**src/rtl/pipe_control_pkg.sv**
```systemverilog
// Shared control-word types, opcode patterns and encodings
// for the pipelined LEGv8-subset control unit.
package cpu_ctrl_pkg;

   localparam int OPC_W    = 11;
   localparam int REG_W    = 5;
   localparam int ALUSRC_W = 3;
   localparam int ALUOP_W  = 2;

   localparam logic [REG_W-1:0] ZERO_REG = 5'd31;

   localparam logic [ALUSRC_W-1:0] SRC_REG   = 3'b000;
   localparam logic [ALUSRC_W-1:0] SRC_IMM12 = 3'b001;
   localparam logic [ALUSRC_W-1:0] SRC_SHAMT = 3'b010;
   localparam logic [ALUSRC_W-1:0] SRC_MUL   = 3'b011;
   localparam logic [ALUSRC_W-1:0] SRC_DADDR = 3'b100;

   localparam logic [ALUOP_W-1:0] OP_ADD   = 2'b00;
   localparam logic [ALUOP_W-1:0] OP_PASSB = 2'b01;
   localparam logic [ALUOP_W-1:0] OP_FUNC  = 2'b10;

   // Opcode patterns as mask/value pairs; mask bits of 0 are don't-care
   localparam logic [OPC_W-1:0] RTYPE_M = 11'b10001111111;
   localparam logic [OPC_W-1:0] RTYPE_V = 11'b10001011000;
   localparam logic [OPC_W-1:0] ADDI_M  = 11'b11111111110;
   localparam logic [OPC_W-1:0] ADDI_V  = 11'b10010001000;
   localparam logic [OPC_W-1:0] SHIFT_M = 11'b11111111110;
   localparam logic [OPC_W-1:0] SHIFT_V = 11'b11010011010;
   localparam logic [OPC_W-1:0] FULL_M  = 11'b11111111111;
   localparam logic [OPC_W-1:0] LDUR_V  = 11'b11111000010;
   localparam logic [OPC_W-1:0] STUR_V  = 11'b11111000000;
   localparam logic [OPC_W-1:0] CBZ_M   = 11'b11111111000;
   localparam logic [OPC_W-1:0] CBZ_V   = 11'b10110100000;
   localparam logic [OPC_W-1:0] BLT_M   = 11'b11111111000;
   localparam logic [OPC_W-1:0] BLT_V   = 11'b01010100000;
   localparam logic [OPC_W-1:0] B_M     = 11'b11111100000;
   localparam logic [OPC_W-1:0] B_V     = 11'b00010100000;

   typedef struct packed {
      logic                valid;
      logic                reg2loc;
      logic                reads_r2;
      logic [ALUSRC_W-1:0] alusrc;
      logic [ALUOP_W-1:0]  aluop;
      logic                shift_dir;
      logic                uncond_br;
      logic                cbz;
      logic                blt;
      logic                mem_write;
      logic                mem_read_en;
      logic                reg_write_en;
      logic                mem_to_reg;
      logic [REG_W-1:0]    rd;
   } ctrl_t;

   localparam ctrl_t CTRL_BUBBLE = '0;

   function automatic logic op_is(
      input logic [OPC_W-1:0] op,
      input logic [OPC_W-1:0] m,
      input logic [OPC_W-1:0] v
   );
      return (op & m) == v;
   endfunction

endpackage

```
**src/rtl/pipe_control_if.sv**
```systemverilog
// ID/EX/MEM/WB control bundle between the datapath
// front end (master) and the pipelined control unit (slave).
interface pipe_control_if;
   import cpu_ctrl_pkg::*;

   logic                id_valid;
   logic [OPC_W-1:0]    id_opCode;
   logic [REG_W-1:0]    id_rn;
   logic [REG_W-1:0]    id_rm;
   logic [REG_W-1:0]    id_rd;
   logic                ex_zero;
   logic                ex_negative;
   logic                ex_overflow;

   logic                id_Reg2Loc;
   logic                stall;
   logic                flush;
   logic [ALUSRC_W-1:0] ex_ALUSrc;
   logic [ALUOP_W-1:0]  ex_ALUOp;
   logic                ex_shiftDir;
   logic                ex_UncondBr;
   logic                ex_CBZ;
   logic                ex_bLT;
   logic                brTaken;
   logic                mem_MemWrite;
   logic                mem_MemReadEn;
   logic                wb_RegWriteEn;
   logic                wb_MemToReg;
   logic [REG_W-1:0]    wb_rd;

   modport master (
      output id_valid, id_opCode,
      output id_rn, id_rm, id_rd,
      output ex_zero, ex_negative, ex_overflow,
      input  id_Reg2Loc, stall, flush,
      input  ex_ALUSrc, ex_ALUOp,
      input  ex_shiftDir, ex_UncondBr,
      input  ex_CBZ, ex_bLT, brTaken,
      input  mem_MemWrite, mem_MemReadEn,
      input  wb_RegWriteEn, wb_MemToReg, wb_rd
   );

   modport slave (
      input  id_valid, id_opCode,
      input  id_rn, id_rm, id_rd,
      input  ex_zero, ex_negative, ex_overflow,
      output id_Reg2Loc, stall, flush,
      output ex_ALUSrc, ex_ALUOp,
      output ex_shiftDir, ex_UncondBr,
      output ex_CBZ, ex_bLT, brTaken,
      output mem_MemWrite, mem_MemReadEn,
      output wb_RegWriteEn, wb_MemToReg, wb_rd
   );

endinterface

```
**src/rtl/pipe_control_decode.sv**
```systemverilog
// Combinational opcode to control-word decoder for ID.
// Unknown opcodes and invalid slots decode to a bubble.
module ctrl_decode
   import cpu_ctrl_pkg::*;
(
   input  logic             valid,
   input  logic [OPC_W-1:0] opcode,
   input  logic [REG_W-1:0] rd,
   output ctrl_t            ctrl
);

   always_comb begin
      ctrl = CTRL_BUBBLE;
      if (valid) begin
         unique case (1'b1)
            op_is(opcode, RTYPE_M, RTYPE_V): begin
               ctrl.valid        = 1'b1;
               ctrl.reg2loc      = 1'b1;
               ctrl.reads_r2     = 1'b1;
               ctrl.alusrc       = opcode[7] ? SRC_MUL
                                             : SRC_REG;
               ctrl.aluop        = OP_FUNC;
               ctrl.reg_write_en = 1'b1;
               ctrl.rd           = rd;
            end
            op_is(opcode, ADDI_M, ADDI_V): begin
               ctrl.valid        = 1'b1;
               ctrl.reg2loc      = 1'b1;
               ctrl.alusrc       = SRC_IMM12;
               ctrl.aluop        = OP_FUNC;
               ctrl.reg_write_en = 1'b1;
               ctrl.rd           = rd;
            end
            op_is(opcode, SHIFT_M, SHIFT_V): begin
               ctrl.valid        = 1'b1;
               ctrl.alusrc       = SRC_SHAMT;
               ctrl.aluop        = OP_FUNC;
               ctrl.shift_dir    = ~opcode[0];
               ctrl.reg_write_en = 1'b1;
               ctrl.rd           = rd;
            end
            op_is(opcode, FULL_M, LDUR_V): begin
               ctrl.valid        = 1'b1;
               ctrl.alusrc       = SRC_DADDR;
               ctrl.aluop        = OP_ADD;
               ctrl.mem_read_en  = 1'b1;
               ctrl.mem_to_reg   = 1'b1;
               ctrl.reg_write_en = 1'b1;
               ctrl.rd           = rd;
            end
            op_is(opcode, FULL_M, STUR_V): begin
               ctrl.valid        = 1'b1;
               ctrl.reads_r2     = 1'b1;
               ctrl.alusrc       = SRC_DADDR;
               ctrl.aluop        = OP_ADD;
               ctrl.mem_write    = 1'b1;
            end
            op_is(opcode, CBZ_M, CBZ_V): begin
               ctrl.valid        = 1'b1;
               ctrl.reads_r2     = 1'b1;
               ctrl.cbz          = 1'b1;
               ctrl.aluop        = OP_PASSB;
            end
            op_is(opcode, BLT_M, BLT_V): begin
               ctrl.valid        = 1'b1;
               ctrl.blt          = 1'b1;
               ctrl.aluop        = OP_FUNC;
            end
            op_is(opcode, B_M, B_V): begin
               ctrl.valid        = 1'b1;
               ctrl.uncond_br    = 1'b1;
               ctrl.alusrc       = SRC_DADDR;
               ctrl.aluop        = OP_ADD;
            end
            default: ctrl = CTRL_BUBBLE;
         endcase
      end
   end

endmodule

```
**src/rtl/pipe_control.sv**
```systemverilog
// Pipelined control: ID decode, ID/EX/MEM/WB control registers,
// load-use stall detection and EX branch resolution.
module pipe_control
   import cpu_ctrl_pkg::*;
#(
   parameter bit HAZARD_EN = 1'b1
) (
   input logic           clk,
   input logic           reset_n,
   pipe_control_if.slave bus
);

   ctrl_t            id_c;
   ctrl_t            ex_q;
   ctrl_t            mem_q;
   ctrl_t            wb_q;
   logic [REG_W-1:0] r2_addr;
   logic             br_taken;
   logic             load_use;
   logic             stall;
   logic             unused_ok;

   ctrl_decode u_dec (
      .valid  (bus.id_valid),
      .opcode (bus.id_opCode),
      .rd     (bus.id_rd),
      .ctrl   (id_c)
   );

   // STUR/CBZ read their Rd field through the second read port
   assign r2_addr = id_c.reg2loc ? bus.id_rm
                                 : bus.id_rd;

   assign br_taken = ex_q.uncond_br
                   | (ex_q.cbz & bus.ex_zero)
                   | (ex_q.blt & (bus.ex_negative
                                  ^ bus.ex_overflow));

   assign load_use = ex_q.valid
                   & ex_q.mem_read_en
                   & (ex_q.rd != ZERO_REG)
                   & id_c.valid
                   & ((ex_q.rd == bus.id_rn)
                      | (id_c.reads_r2
                         & (ex_q.rd == r2_addr)));

   // A taken branch kills the ID slot, so it never stalls
   assign stall = HAZARD_EN & load_use & ~br_taken;

   always_ff @(posedge clk) begin
      if (!reset_n) begin
         ex_q  <= CTRL_BUBBLE;
         mem_q <= CTRL_BUBBLE;
         wb_q  <= CTRL_BUBBLE;
      end else begin
         ex_q  <= (stall | br_taken) ? CTRL_BUBBLE
                                     : id_c;
         mem_q <= ex_q;
         wb_q  <= mem_q;
      end
   end

   assign bus.id_Reg2Loc    = id_c.reg2loc;
   assign bus.stall         = stall;
   assign bus.flush         = br_taken;
   assign bus.brTaken       = br_taken;
   assign bus.ex_ALUSrc     = ex_q.alusrc;
   assign bus.ex_ALUOp      = ex_q.aluop;
   assign bus.ex_shiftDir   = ex_q.shift_dir;
   assign bus.ex_UncondBr   = ex_q.uncond_br;
   assign bus.ex_CBZ        = ex_q.cbz;
   assign bus.ex_bLT        = ex_q.blt;
   assign bus.mem_MemWrite  = mem_q.mem_write;
   assign bus.mem_MemReadEn = mem_q.mem_read_en;
   assign bus.wb_RegWriteEn = wb_q.reg_write_en;
   assign bus.wb_MemToReg   = wb_q.mem_to_reg;
   assign bus.wb_rd         = wb_q.rd;

   assign unused_ok = ^{ex_q, mem_q, wb_q};

endmodule

```
**src/flat_wrapper.sv**
```systemverilog
// flat-port wrapper written by rule: the top's interface ports become plain ports
module pipe_control_flat import cpu_ctrl_pkg::*;
#(
   parameter bit HAZARD_EN = 1'b1
)
  (clk, reset_n, bus_id_valid, bus_id_opCode, bus_id_rn, bus_id_rm, bus_id_rd, bus_ex_zero, bus_ex_negative, bus_ex_overflow, bus_id_Reg2Loc, bus_stall, bus_flush, bus_ex_ALUSrc, bus_ex_ALUOp, bus_ex_shiftDir, bus_ex_UncondBr, bus_ex_CBZ, bus_ex_bLT, bus_brTaken, bus_mem_MemWrite, bus_mem_MemReadEn, bus_wb_RegWriteEn, bus_wb_MemToReg, bus_wb_rd);
  pipe_control_if bus_i ();
  input logic clk;
  input logic reset_n;
  input wire logic [$bits(bus_i.id_valid)-1:0] bus_id_valid;
  input wire logic [$bits(bus_i.id_opCode)-1:0] bus_id_opCode;
  input wire logic [$bits(bus_i.id_rn)-1:0] bus_id_rn;
  input wire logic [$bits(bus_i.id_rm)-1:0] bus_id_rm;
  input wire logic [$bits(bus_i.id_rd)-1:0] bus_id_rd;
  input wire logic [$bits(bus_i.ex_zero)-1:0] bus_ex_zero;
  input wire logic [$bits(bus_i.ex_negative)-1:0] bus_ex_negative;
  input wire logic [$bits(bus_i.ex_overflow)-1:0] bus_ex_overflow;
  output wire logic [$bits(bus_i.id_Reg2Loc)-1:0] bus_id_Reg2Loc;
  output wire logic [$bits(bus_i.stall)-1:0] bus_stall;
  output wire logic [$bits(bus_i.flush)-1:0] bus_flush;
  output wire logic [$bits(bus_i.ex_ALUSrc)-1:0] bus_ex_ALUSrc;
  output wire logic [$bits(bus_i.ex_ALUOp)-1:0] bus_ex_ALUOp;
  output wire logic [$bits(bus_i.ex_shiftDir)-1:0] bus_ex_shiftDir;
  output wire logic [$bits(bus_i.ex_UncondBr)-1:0] bus_ex_UncondBr;
  output wire logic [$bits(bus_i.ex_CBZ)-1:0] bus_ex_CBZ;
  output wire logic [$bits(bus_i.ex_bLT)-1:0] bus_ex_bLT;
  output wire logic [$bits(bus_i.brTaken)-1:0] bus_brTaken;
  output wire logic [$bits(bus_i.mem_MemWrite)-1:0] bus_mem_MemWrite;
  output wire logic [$bits(bus_i.mem_MemReadEn)-1:0] bus_mem_MemReadEn;
  output wire logic [$bits(bus_i.wb_RegWriteEn)-1:0] bus_wb_RegWriteEn;
  output wire logic [$bits(bus_i.wb_MemToReg)-1:0] bus_wb_MemToReg;
  output wire logic [$bits(bus_i.wb_rd)-1:0] bus_wb_rd;
  assign bus_i.id_valid = bus_id_valid;
  assign bus_i.id_opCode = bus_id_opCode;
  assign bus_i.id_rn = bus_id_rn;
  assign bus_i.id_rm = bus_id_rm;
  assign bus_i.id_rd = bus_id_rd;
  assign bus_i.ex_zero = bus_ex_zero;
  assign bus_i.ex_negative = bus_ex_negative;
  assign bus_i.ex_overflow = bus_ex_overflow;
  assign bus_id_Reg2Loc = bus_i.id_Reg2Loc;
  assign bus_stall = bus_i.stall;
  assign bus_flush = bus_i.flush;
  assign bus_ex_ALUSrc = bus_i.ex_ALUSrc;
  assign bus_ex_ALUOp = bus_i.ex_ALUOp;
  assign bus_ex_shiftDir = bus_i.ex_shiftDir;
  assign bus_ex_UncondBr = bus_i.ex_UncondBr;
  assign bus_ex_CBZ = bus_i.ex_CBZ;
  assign bus_ex_bLT = bus_i.ex_bLT;
  assign bus_brTaken = bus_i.brTaken;
  assign bus_mem_MemWrite = bus_i.mem_MemWrite;
  assign bus_mem_MemReadEn = bus_i.mem_MemReadEn;
  assign bus_wb_RegWriteEn = bus_i.wb_RegWriteEn;
  assign bus_wb_MemToReg = bus_i.wb_MemToReg;
  assign bus_wb_rd = bus_i.wb_rd;
  pipe_control #(.HAZARD_EN(HAZARD_EN)) u_core (.clk(clk), .reset_n(reset_n), .bus(bus_i));
endmodule
```
**config.mk**
```make
export PLATFORM = asap7
export DESIGN_NAME = pipe_control_flat
export DESIGN_NICKNAME = d
export VERILOG_FILES = /design/src/rtl/pipe_control_pkg.sv /design/src/rtl/pipe_control_if.sv /design/src/rtl/pipe_control_decode.sv /design/src/rtl/pipe_control.sv /design/src/flat_wrapper.sv
export SDC_FILE = /design/constraint.sdc
export NUM_CORES = 1
export LEC_CHECK = 0
export BUFFER_PORTS_ARGS = -buffer_cell BUFx2_ASAP7_75t_R
export CELL_PAD_IN_SITES_DETAIL_PLACEMENT = 1
export CELL_PAD_IN_SITES_GLOBAL_PLACEMENT = 1
export CORE_ASPECT_RATIO = 0.8
export CORE_MARGIN = 0.75
export CORE_UTILIZATION = 37
export CORNER = TC
export CTS_BUF_LIST = BUFx4_ASAP7_75t_R BUFx8_ASAP7_75t_R
export DETAILED_ROUTE_END_ITERATION = 8
export PLACE_DENSITY_LB_ADDON = 0.1
export SLEW_MARGIN = 30
export SYNTH_ARGS = -nofsm -noshare
export SYNTH_HDL_FRONTEND = slang
export SYNTH_SLANG_ARGS = --single-unit
```
**constraint.sdc**
```tcl
# times in ps, capacitances in fF
create_clock -name clk -period 460 [get_ports clk]
set_input_delay 92 -clock clk [delete_from_list [all_inputs] [get_ports clk]]
set_output_delay 92 -clock clk [all_outputs]
set_load 5 [all_outputs]
```
==> out/qor.yml, run 1 <==
layout_setup_ws_ps: -18.51
total_power_uw: 155.9
core_area_um2: 63.69
grt_pass1_vias: 1906
die_h_um: 8.798
synth_cells: 213
rows: 26
crit_path_start_kind: "input port"
ios: 54
r2r-end: "u_core.bus.ex_ALUSrc[2]"
violations: "setup timing"
cp-startpoint: "bus_id_opCode[4]"
maxSlewHeadroom_pct: 73.87
crit_required_ps: 368
placed_area_um2: 31.20
cts_buffers: 5
grt.total_usage_pct: 6.847
syn_area_um2: 24.64
drive_gt1_share_pct: 47.22
powerDensity_nw_per_um2: 4761
wl_m4_um: 48
fill_cells: 473
fin_nets: 319
clkLatencyLatePin_ps: 55
wl_m3_um: 218
yosys_warnings: 1
synth_nets: 245
ys_seq_area_share_pct: 37.87
syn_avg_cell_area_um2: 0.1157
p_switching_uw: 39.55
irDropWorstVdd_mv: 1.706
worstReg2RegStart: "u_core.ex_q[4]"
drt_wl_total_um: 503
gp_congestion: 0.4995
hold_ws_ps: 58.69
max_cap_viol_count: 0
min_period_over_period_pct: 104.0
synth-main-ff-cell: "DFFHQNx1"
clock-root-buffer: "BUFx4"
postSynth.asyncResetShare_pct: 0
die_w_um: 10.62
grt_max_degree: 26
drt-m2-wl_um: 218
r2r_cells: 9
hpwlAfterDp_um: 431.2
clockBufferDepth: 2
endpoint: "bus_stall"
vias: 2033
initial_utilization_pct: 38.69
synth-seq-cells: 32
drtAntennaViolNets: 0
power_leakage_nw: 31.57
rrSetupSlack_ps: 117
n_antenna_cell: 0
htreeDepth: 2
postLayoutCellArea_um2: 32.75
numPortBuffers: 53
fin_crit_ps: 478.5
timing.fmax_mhz: 2090
cts_tree: "done"
setup_violations: 1
sw_frac_of_total_pct: 25.37
min_path_type: "reg -> reg"
drtPass1Iterations: 2
cp_max_fo: 5
vias_per_cell: 5.979
grt_setup_unrepaired: "yes"
synth_cell_type_count: 29
drc_errors: 0
grt_pass1_wl_um: 821
outcome: "finished, violations left"
cp-end-kind: "output pin"
wl_per_cell_um: 1.479
critical_path_class: "in -> out"
drt_iter0_drc: 16
power_frac_comb_pct: 14.5
worst_pin_slew_ps: 83.62
clock-skew-final_ps: 3.640
finalHoldViolCount: 0
area_delta_synth_final_pct: 32.90
power_frac_seq_pct: 52.6
internal_power_uw: 116.3
slew_violations: 0
path_clk_slew_ps: 20
clkSinkCount: 32
dieArea_um2: 93.46
cp.arrival_ps: 387
power_frac_clock_pct: 32.9
grt_overflow: 0
==> final cells by class <==
type	instances	area [um^2]	area share, %
Inverter	53	2.508	7.658
Sequential cell	32	9.331	28.50
Clock buffer	5	0.5103	1.558
Clock inverter	3	0.2187	0.6679
Multi-Input combinational cell	114	11.74	35.84
Timing Repair Buffer	81	6.926	21.15
Tap cell	52	1.516	4.630
==> worst max-delay path: stages <==
cell	delay, ps
BUFx3	19
BUFx3	22
OR5x1	51
OR3x1	31
AO33x2	39
AO221x1	30
OR5x1	38
AO21x2	34
INVx5	9
BUFx6f	18
==> through the flow <==
stage          util, %  setup slack (ps)  setup TNS [ps]  instances
2_1_floorplan        -            -31.78          -31.78        213
3_3_place_gp     48.99            -45.45          -48.38        329
3_5_place_dp     48.99            -48.44          -60.94        329
4_1_cts          51.10            -21.34          -21.34        338
5_1_grt          51.42            -28.37          -28.37        340
6_report         51.42            -18.51          -18.51        340
==> per-layer routing <==
layer,vias up,part of all wire (%),GRT usage [%]
M1,858,-,-
M7,-,0,0
M4,25,9.5,2.774
M5,0,3.6,2.477
M6,0,0,0
M2,1039,43,16.14
M3,111,43,12.14
==> what timing repair did <==
item,in CTS,in global routing
endpoints found under the setup margin,1,1
gates cloned,0,0
hold buffers,0,0
pin swaps,8,2
gates resized for setup,22,2
setup buffers,1,2
endpoints found under the hold margin,0,0
==> cells in the final DEF (no fill, tap or decap), types with 2 or more instances in the layout <==
master	Yosys	routed
INVx2	1	6
BUFx4	0	5
AND3x1	10	10
OR2x2	3	3
OR5x1	6	6
BUFx3	1	29
OA21x2	2	2
AND5x1	11	11
INVx5	0	2
NOR2x1	5	5
BUFx6f	3	5
AND4x1	10	10
OR4x1	4	4
AO21x1	3	3
OA211x2	5	5
DFFHQNx1	32	32
NAND2x1	6	6
XNOR2x2	5	5
INVx1	52	46
BUFx2	10	45
AND2x2	20	20
OR3x1	15	15
==> state kept, by name (all words and copies together), names as in the netlist <==
register / flops
u_core.bus.ex_shiftDir: 1
u_core.mem_q: 6
u_core.bus.mem_MemReadEn: 1
u_core.bus.wb_rd: 5
u_core.bus.ex_bLT: 1
u_core.bus.ex_ALUOp: 2
u_core.bus.wb_MemToReg: 1
u_core.bus.mem_MemWrite: 1
u_core.bus.wb_RegWriteEn: 1
u_core.bus.ex_UncondBr: 1
u_core.ex_q: 9
u_core.bus.ex_ALUSrc: 3
==> logic make-up (layout without fill, tap and decap cells) <==
group	count (synthesis)	count (layout)	synth area share, %
AOI/OAI and AO/OA	17	17	8.225
xor gates and xnor gates	6	6	3.905
buffers and inverters	67	142	14.56
DFF	32	32	37.87
and+or+nand+nor	91	91	35.44
==> power by group through the flow <==
stage          Clock, mW  Sequential [mW]  Combinational (mW)
3_5_place_dp           0           0.0855              0.0212
2_1_floorplan          0           0.0855              0.0104
6_report          0.0512           0.0821              0.0226
5_1_grt           0.0547           0.0820              0.0238
3_3_place_gp           0           0.0855              0.0210
4_1_cts           0.0522           0.0821              0.0227
==> worst min path at each step <==
stage	from	to	slack [ps]	cells after the start
2_1_floorplan	u_core.mem_q[2]	u_core.bus.wb_rd[2]	59	2
3_3_place_gp	u_core.mem_q[2]	u_core.bus.wb_rd[2]	59	2
3_5_place_dp	u_core.mem_q[2]	u_core.bus.wb_rd[2]	60	2
4_1_cts	bus_id_rd[1]	u_core.ex_q[1]	59	2
5_1_grt	bus_id_rd[1]	u_core.ex_q[1]	58	2
6_report	u_core.ex_q[8]	u_core.bus.mem_MemWrite	59	2
==> cells in the mapped netlist (2+ instances only) <==
cell type | n | share of area (%)
INVx1 | 52 | 9.2
DFFHQNx1 | 32 | 38
AND2x2 | 20 | 7.1
OR3x1 | 15 | 5.3
AND5x1 | 11 | 5.2
AND3x1 | 10 | 3.6
AND4x1 | 10 | 4.1
BUFx2 | 10 | 3.0
NAND2x1 | 6 | 2.1
OR5x1 | 6 | 2.8
NOR2x1 | 5 | 1.8
OA211x2 | 5 | 2.4
XNOR2x2 | 5 | 3.3
OR4x1 | 4 | 1.7
AO21x1 | 3 | 1.1
BUFx6f | 3 | 1.8
OR2x2 | 3 | 1.1
OA21x2 | 2 | 0.83
(Power assumes the default switching activity.)
==> inputs of run 2 (changes only) <==
--- a/config.mk
+++ b/config.mk
@@ -15,6 +15,8 @@
 export CTS_BUF_LIST = BUFx4_ASAP7_75t_R BUFx8_ASAP7_75t_R
 export DETAILED_ROUTE_END_ITERATION = 8
 export PLACE_DENSITY_LB_ADDON = 0.1
+export RECOVER_POWER = 50
+export SKIP_CTS_REPAIR_TIMING = 1
 export SLEW_MARGIN = 30
 export SYNTH_ARGS = -nofsm -noshare
 export SYNTH_HDL_FRONTEND = slang
==> out/qor.yml, run 2 (synthesis gave the netlist of run 1 again) <==
outcome: "finished, violations left"
drive_gt1_share_pct: 47.40  # +0.18 points
total_power_uw: 156.7  # +0.49%
postLayoutCellArea_um2: 33.01  # +0.80%
rows: 26  # unchanged
grt_setup_unrepaired: "yes"
ios: 54  # unchanged
grt_pass1_wl_um: 817  # -0.49%
drtPass1Iterations: 2  # unchanged
clkLatencyLatePin_ps: 55  # about the same
final_common_cell: "INVx1"
power_frac_seq_pct: 52.4  # -0.2 points
violations: "setup timing"
drt-m2-wl_um: 215  # -1.4%
hold_ws_ps: 58.70  # +0.005600 ps
crit_path_start_kind: "input port"
clock-root-buffer: "BUFx4"
grt.total_usage_pct: 6.808  # -0.039 points
crit_slowest_cell: "OA33x2"
drt_wl_total_um: 509  # +1.2%
timing.fmax_mhz: 2077  # -0.61%
min_period_over_period_pct: 104.7  # +0.64 points
die_h_um: 8.798  # unchanged
core_area_um2: 63.69  # unchanged
layout_setup_ws_ps: -21.46  # -2.947 ps
drc_errors: 0  # unchanged
power_frac_clock_pct: 32.9  # about the same
clockBufferDepth: 2  # unchanged
n_antenna_cell: 0  # unchanged
numPortBuffers: 53  # unchanged
clkSinkCount: 32  # unchanged
vias: 2026  # -0.34%
powerDensity_nw_per_um2: 4746  # -0.30%
maxSlewHeadroom_pct: 73.92  # about the same
fin_crit_ps: 481.5  # +2.947 ps
gp_congestion: 0.4995  # unchanged
critical_path_class: "in -> out"
cp_max_fo: 7  # +2
wl_m3_um: 221  # +1.4%
initial_utilization_pct: 38.69  # unchanged
irDropWorstVdd_mv: 1.708  # +0.13%
rrSetupSlack_ps: 112  # -5 ps
path_clk_slew_ps: 20  # about the same
largest_reg_flops: 9  # unchanged
drt_iter0_drc: 18  # +2
hpwlAfterDp_um: 431.2  # unchanged
area_delta_synth_final_pct: 33.97
worst_pin_slew_ps: 83.47  # -0.1564 ps
clock-skew-final_ps: 3.615  # -0.02485 ps
regMostFlops: "u_core.ex_q"
finalHoldViolCount: 0  # unchanged
slowest_delay_ps: 52  # about the same
grt_overflow: 0  # unchanged
sw_frac_of_total_pct: 25.47  # +0.10 points
htreeDepth: 2  # unchanged
crit_required_ps: 368  # about the same
min_path_type: "reg -> reg"
die_w_um: 10.62  # unchanged
final_cell_mix: "46 x INVx1, 45 x BUFx2, 32 x DFFHQNx1"
cp_cell_sequence: "BUFx12f, INVx5, OR5x1, OA33x2, AO33x2, AO221x1, OR5x1, AO21x2, INVx5, BUFx6f"
max_cap_viol_count: 0  # unchanged
fin_nets: 320  # +0.31%
vias_per_cell: 5.941  # -0.64%
wl_m4_um: 52  # +8.3%
drtAntennaViolNets: 0  # unchanged
internal_power_uw: 116.7  # +0.36%
cts_tree: "done"
p_switching_uw: 39.90  # +0.90%
placed_area_um2: 31.20  # unchanged
cp-end-kind: "output pin"
grt_pass1_vias: 1888  # -0.94%
cts_buffers: 5  # unchanged
cp.arrival_ps: 389  # +3 ps
slew_violations: 0  # unchanged
wl_per_cell_um: 1.493  # +0.90%
power_frac_comb_pct: 14.8  # +0.3 points
power_leakage_nw: 32.05  # +1.5%
dieArea_um2: 93.46  # unchanged
grt_max_degree: 26  # unchanged
setup_violations: 1  # unchanged
-- run 2: worst paths after layout --
check,cells past startpoint,startpoint,end
setup reg to reg,9,u_core.ex_q[4],u_core.bus.ex_ALUSrc[2]
hold reg to reg,2,u_core.ex_q[8],u_core.bus.mem_MemWrite
setup / recovery,10,bus_id_valid,bus_stall
hold / removal,2,u_core.ex_q[8],u_core.bus.mem_MemWrite
-- run 2: layout make-up --
cell class	count	area, um^2
fill	471	30.68
multi-input combinational	114	11.74
sequential	32	9.331
timing repair buffer	82	7.159
inverter	53	2.537
tap	52	1.516
clock buffer	5	0.5103
clock inverter	3	0.2187
-- run 2: worst max-delay path, delay by kind of cell --
kind            cells  cell delay, ps
simple gates        2              88
buf+inv             4              44
compound gates      4             162
-- run 2: stage by stage --
stage | std cells | util, % | TNS (ps) | setup WS, ps
after floorplan | 213 | - | -31.78 | -31.78
after global placement | 329 | 48.99 | -48.38 | -45.45
after detailed placement | 329 | 48.99 | -60.94 | -48.44
after CTS | 337 | 50.14 | -48.43 | -48.43
after global routing | 341 | 51.83 | -28.95 | -28.95
final | 341 | 51.83 | -21.46 | -21.46
-- run 2: power groups by stage --
stage	sequential, mW	combinational [mW]	clock [mW]
final	0.0821	0.0231	0.0515
after global routing	0.0820	0.0244	0.0547
after CTS	0.0821	0.0212	0.0522
after global placement	0.0855	0.0210	0
after floorplan	0.0855	0.0104	0
after detailed placement	0.0855	0.0212	0
-- run 2: layer usage --
metal  share of wire (%)  track usage (%)  up-vias
M2                    42            16.18     1026
M5                   3.7            2.385        0
M7                     0                0        -
M4                    10            2.730       27
M3                    43            12.03      113
M1                     -                -      860
M6                     0                0        0
==> inputs of run 3 (changes only) <==
--- a/config.mk
+++ b/config.mk
@@ -9,7 +9,6 @@
 export CELL_PAD_IN_SITES_DETAIL_PLACEMENT = 1
 export CELL_PAD_IN_SITES_GLOBAL_PLACEMENT = 1
 export CORE_ASPECT_RATIO = 0.8
-export CORE_MARGIN = 0.75
 export CORE_UTILIZATION = 37
 export CORNER = TC
 export CTS_BUF_LIST = BUFx4_ASAP7_75t_R BUFx8_ASAP7_75t_R
==> out/qor.yml, run 3 (synthesis gave the netlist of run 1 again) <==
violations: "setup timing"
hpwlAfterDp_um: 443.8  # +2.9%
crit_required_ps: 368  # about the same
drt_iter0_drc: 50  # +32
outcome: "finished, violations left"
maxSlewHeadroom_pct: 74.75  # +0.83 points
min_path_type: "reg -> reg"
drc_errors: 0  # unchanged
die_w_um: 11.12  # +4.7%
wl_per_cell_um: 1.556  # +4.2%
power_frac_comb_pct: 14.4  # -0.4 points
critical_path_class: "in -> out"
drive_gt1_share_pct: 46.53  # -0.88 points
cp.arrival_ps: 394  # +5 ps
fin_nets: 319  # -0.31%
slew_violations: 0  # unchanged
setup_violations: 1  # unchanged
utilization_pct: 51.30  # -0.53 points
grt_setup_unrepaired: "yes"
dieArea_um2: 103.4  # +11%
p_switching_uw: 39.33  # -1.4%
worst_pin_slew_ps: 80.80  # -2.669 ps
final-seq-area_um2: 9.331  # unchanged
clockBufferDepth: 2  # unchanged
grt.total_usage_pct: 6.407  # -0.40 points
gp_congestion: 0.5037  # +0.84%
path_clk_slew_ps: 21  # about the same
numPortBuffers: 53  # unchanged
initial_utilization_pct: 38.69  # unchanged
fill_cells: 490  # +4.0%
clock-skew-final_ps: 2.800  # -0.8150 ps
wl_m4_um: 48  # -7.7%
max_cap_viol_count: 0  # unchanged
rows: 26  # unchanged
irDropWorstVdd_mv: 1.605  # -6.0%
drtAntennaViolNets: 0  # unchanged
largest_reg_flops: 9  # unchanged
cp-end-kind: "output pin"
cp_max_fo: 8  # +1
vias_per_cell: 5.871  # -1.2%
min_period_over_period_pct: 105.7  # +1.0 points
n_antenna_cell: 0  # unchanged
power_frac_seq_pct: 52.8  # +0.4 points
power_leakage_nw: 31.43  # -1.9%
post-place-ws_ps: -47.76  # +0.6718 ps
power_frac_clock_pct: 32.8  # about the same
grt_pass1_wl_um: 859  # +5.1%
fin_crit_ps: 486.1  # +4.660 ps
timing.fmax_mhz: 2057  # -0.96%
clkSinkCount: 32  # unchanged
sw_frac_of_total_pct: 25.28  # -0.19 points
die_h_um: 9.298  # +5.7%
layout_setup_ws_ps: -26.12  # -4.660 ps
drt_wl_total_um: 529  # +3.9%
grt_max_degree: 26  # unchanged
final_common_cell: "INVx1"
cts_buffers: 5  # unchanged
powerDensity_nw_per_um2: 4762  # +0.33%
wl_m3_um: 218  # -1.4%
tns_ps: -26.12  # -4.660 ps
vias: 1996  # -1.5%
cts_tree: "done"
core_area_um2: 63.69  # unchanged
clkLatencyLatePin_ps: 54  # about the same
ios: 54  # unchanged
regMostFlops: "u_core.ex_q"
htreeDepth: 2  # unchanged
grt_pass1_vias: 1951  # +3.3%
internal_power_uw: 116.2  # -0.43%
hold_ws_ps: 58.66  # -0.03760 ps
area_delta_synth_final_pct: 32.60
multi_input_area_um2: 11.72  # -0.12%
drt-m2-wl_um: 233  # +8.4%
crit_path_start_kind: "input port"
finalHoldViolCount: 0  # unchanged
clock-root-buffer: "BUFx4"
grt_overflow: 0  # unchanged
drtPass1Iterations: 3  # +1
final_cell_mix: "47 x INVx1, 44 x BUFx2, 32 x DFFHQNx1"
-- run 3: power by group through the flow --
stage | combinational [mW] | sequential [mW] | clock [mW]
after floorplan | 0.0104 | 0.0855 | 0
after global placement | 0.0211 | 0.0855 | 0
after detailed placement | 0.0212 | 0.0855 | 0
after CTS | 0.0212 | 0.0821 | 0.0518
after global routing | 0.0236 | 0.0820 | 0.0544
final | 0.0225 | 0.0821 | 0.0510
-- run 3: path summary, 6_finish.rpt --
path | from | to | slack [ps] | depth (start not counted)
worst max-delay path | bus_id_valid | bus_stall | -26 | 10
worst min-delay path | u_core.ex_q[8] | u_core.bus.mem_MemWrite | 59 | 2
worst max register to register | u_core.ex_q[4] | u_core.bus.ex_ALUSrc[2] | 112 | 9
worst min register to register | u_core.ex_q[8] | u_core.bus.mem_MemWrite | 59 | 2
-- run 3: cell type report --
| type | count | area share [%] |
|---|---|---|
| clock buffer | 5 | 1.562 |
| clock inverter | 3 | 0.6693 |
| inverter | 53 | 7.631 |
| multi-input combinational | 114 | 35.88 |
| sequential | 32 | 28.56 |
| tap | 52 | 4.641 |
| timing repair buffer | 81 | 21.06 |
-- run 3: per-stage QoR --
stage,cells,instance area (um^2),total power [mW]
after floorplan,213,24.86,0.09595
after global placement,330,31.23,0.1066
after detailed placement,330,31.23,0.1067
after CTS,338,31.96,0.1551
after global routing,340,32.67,0.1600
final,340,32.67,0.1556
-- run 3: critical path, cell delays in order --
cell and delay (ps):
BUFx12f 12, INVx4 5, OR5x1 45, OA33x2 54, AO33x2 47, AO221x1 30
OR5x1 46, AO21x2 33, INVx5 9, BUFx6f 18
-- run 3: layer usage --
layer	global-route usage (%)	part of all wire, %
M2	15.28	44
M3	11.04	41
M4	2.181	9.1
M5	2.964	5.1
M6	0	0
M7	0	0
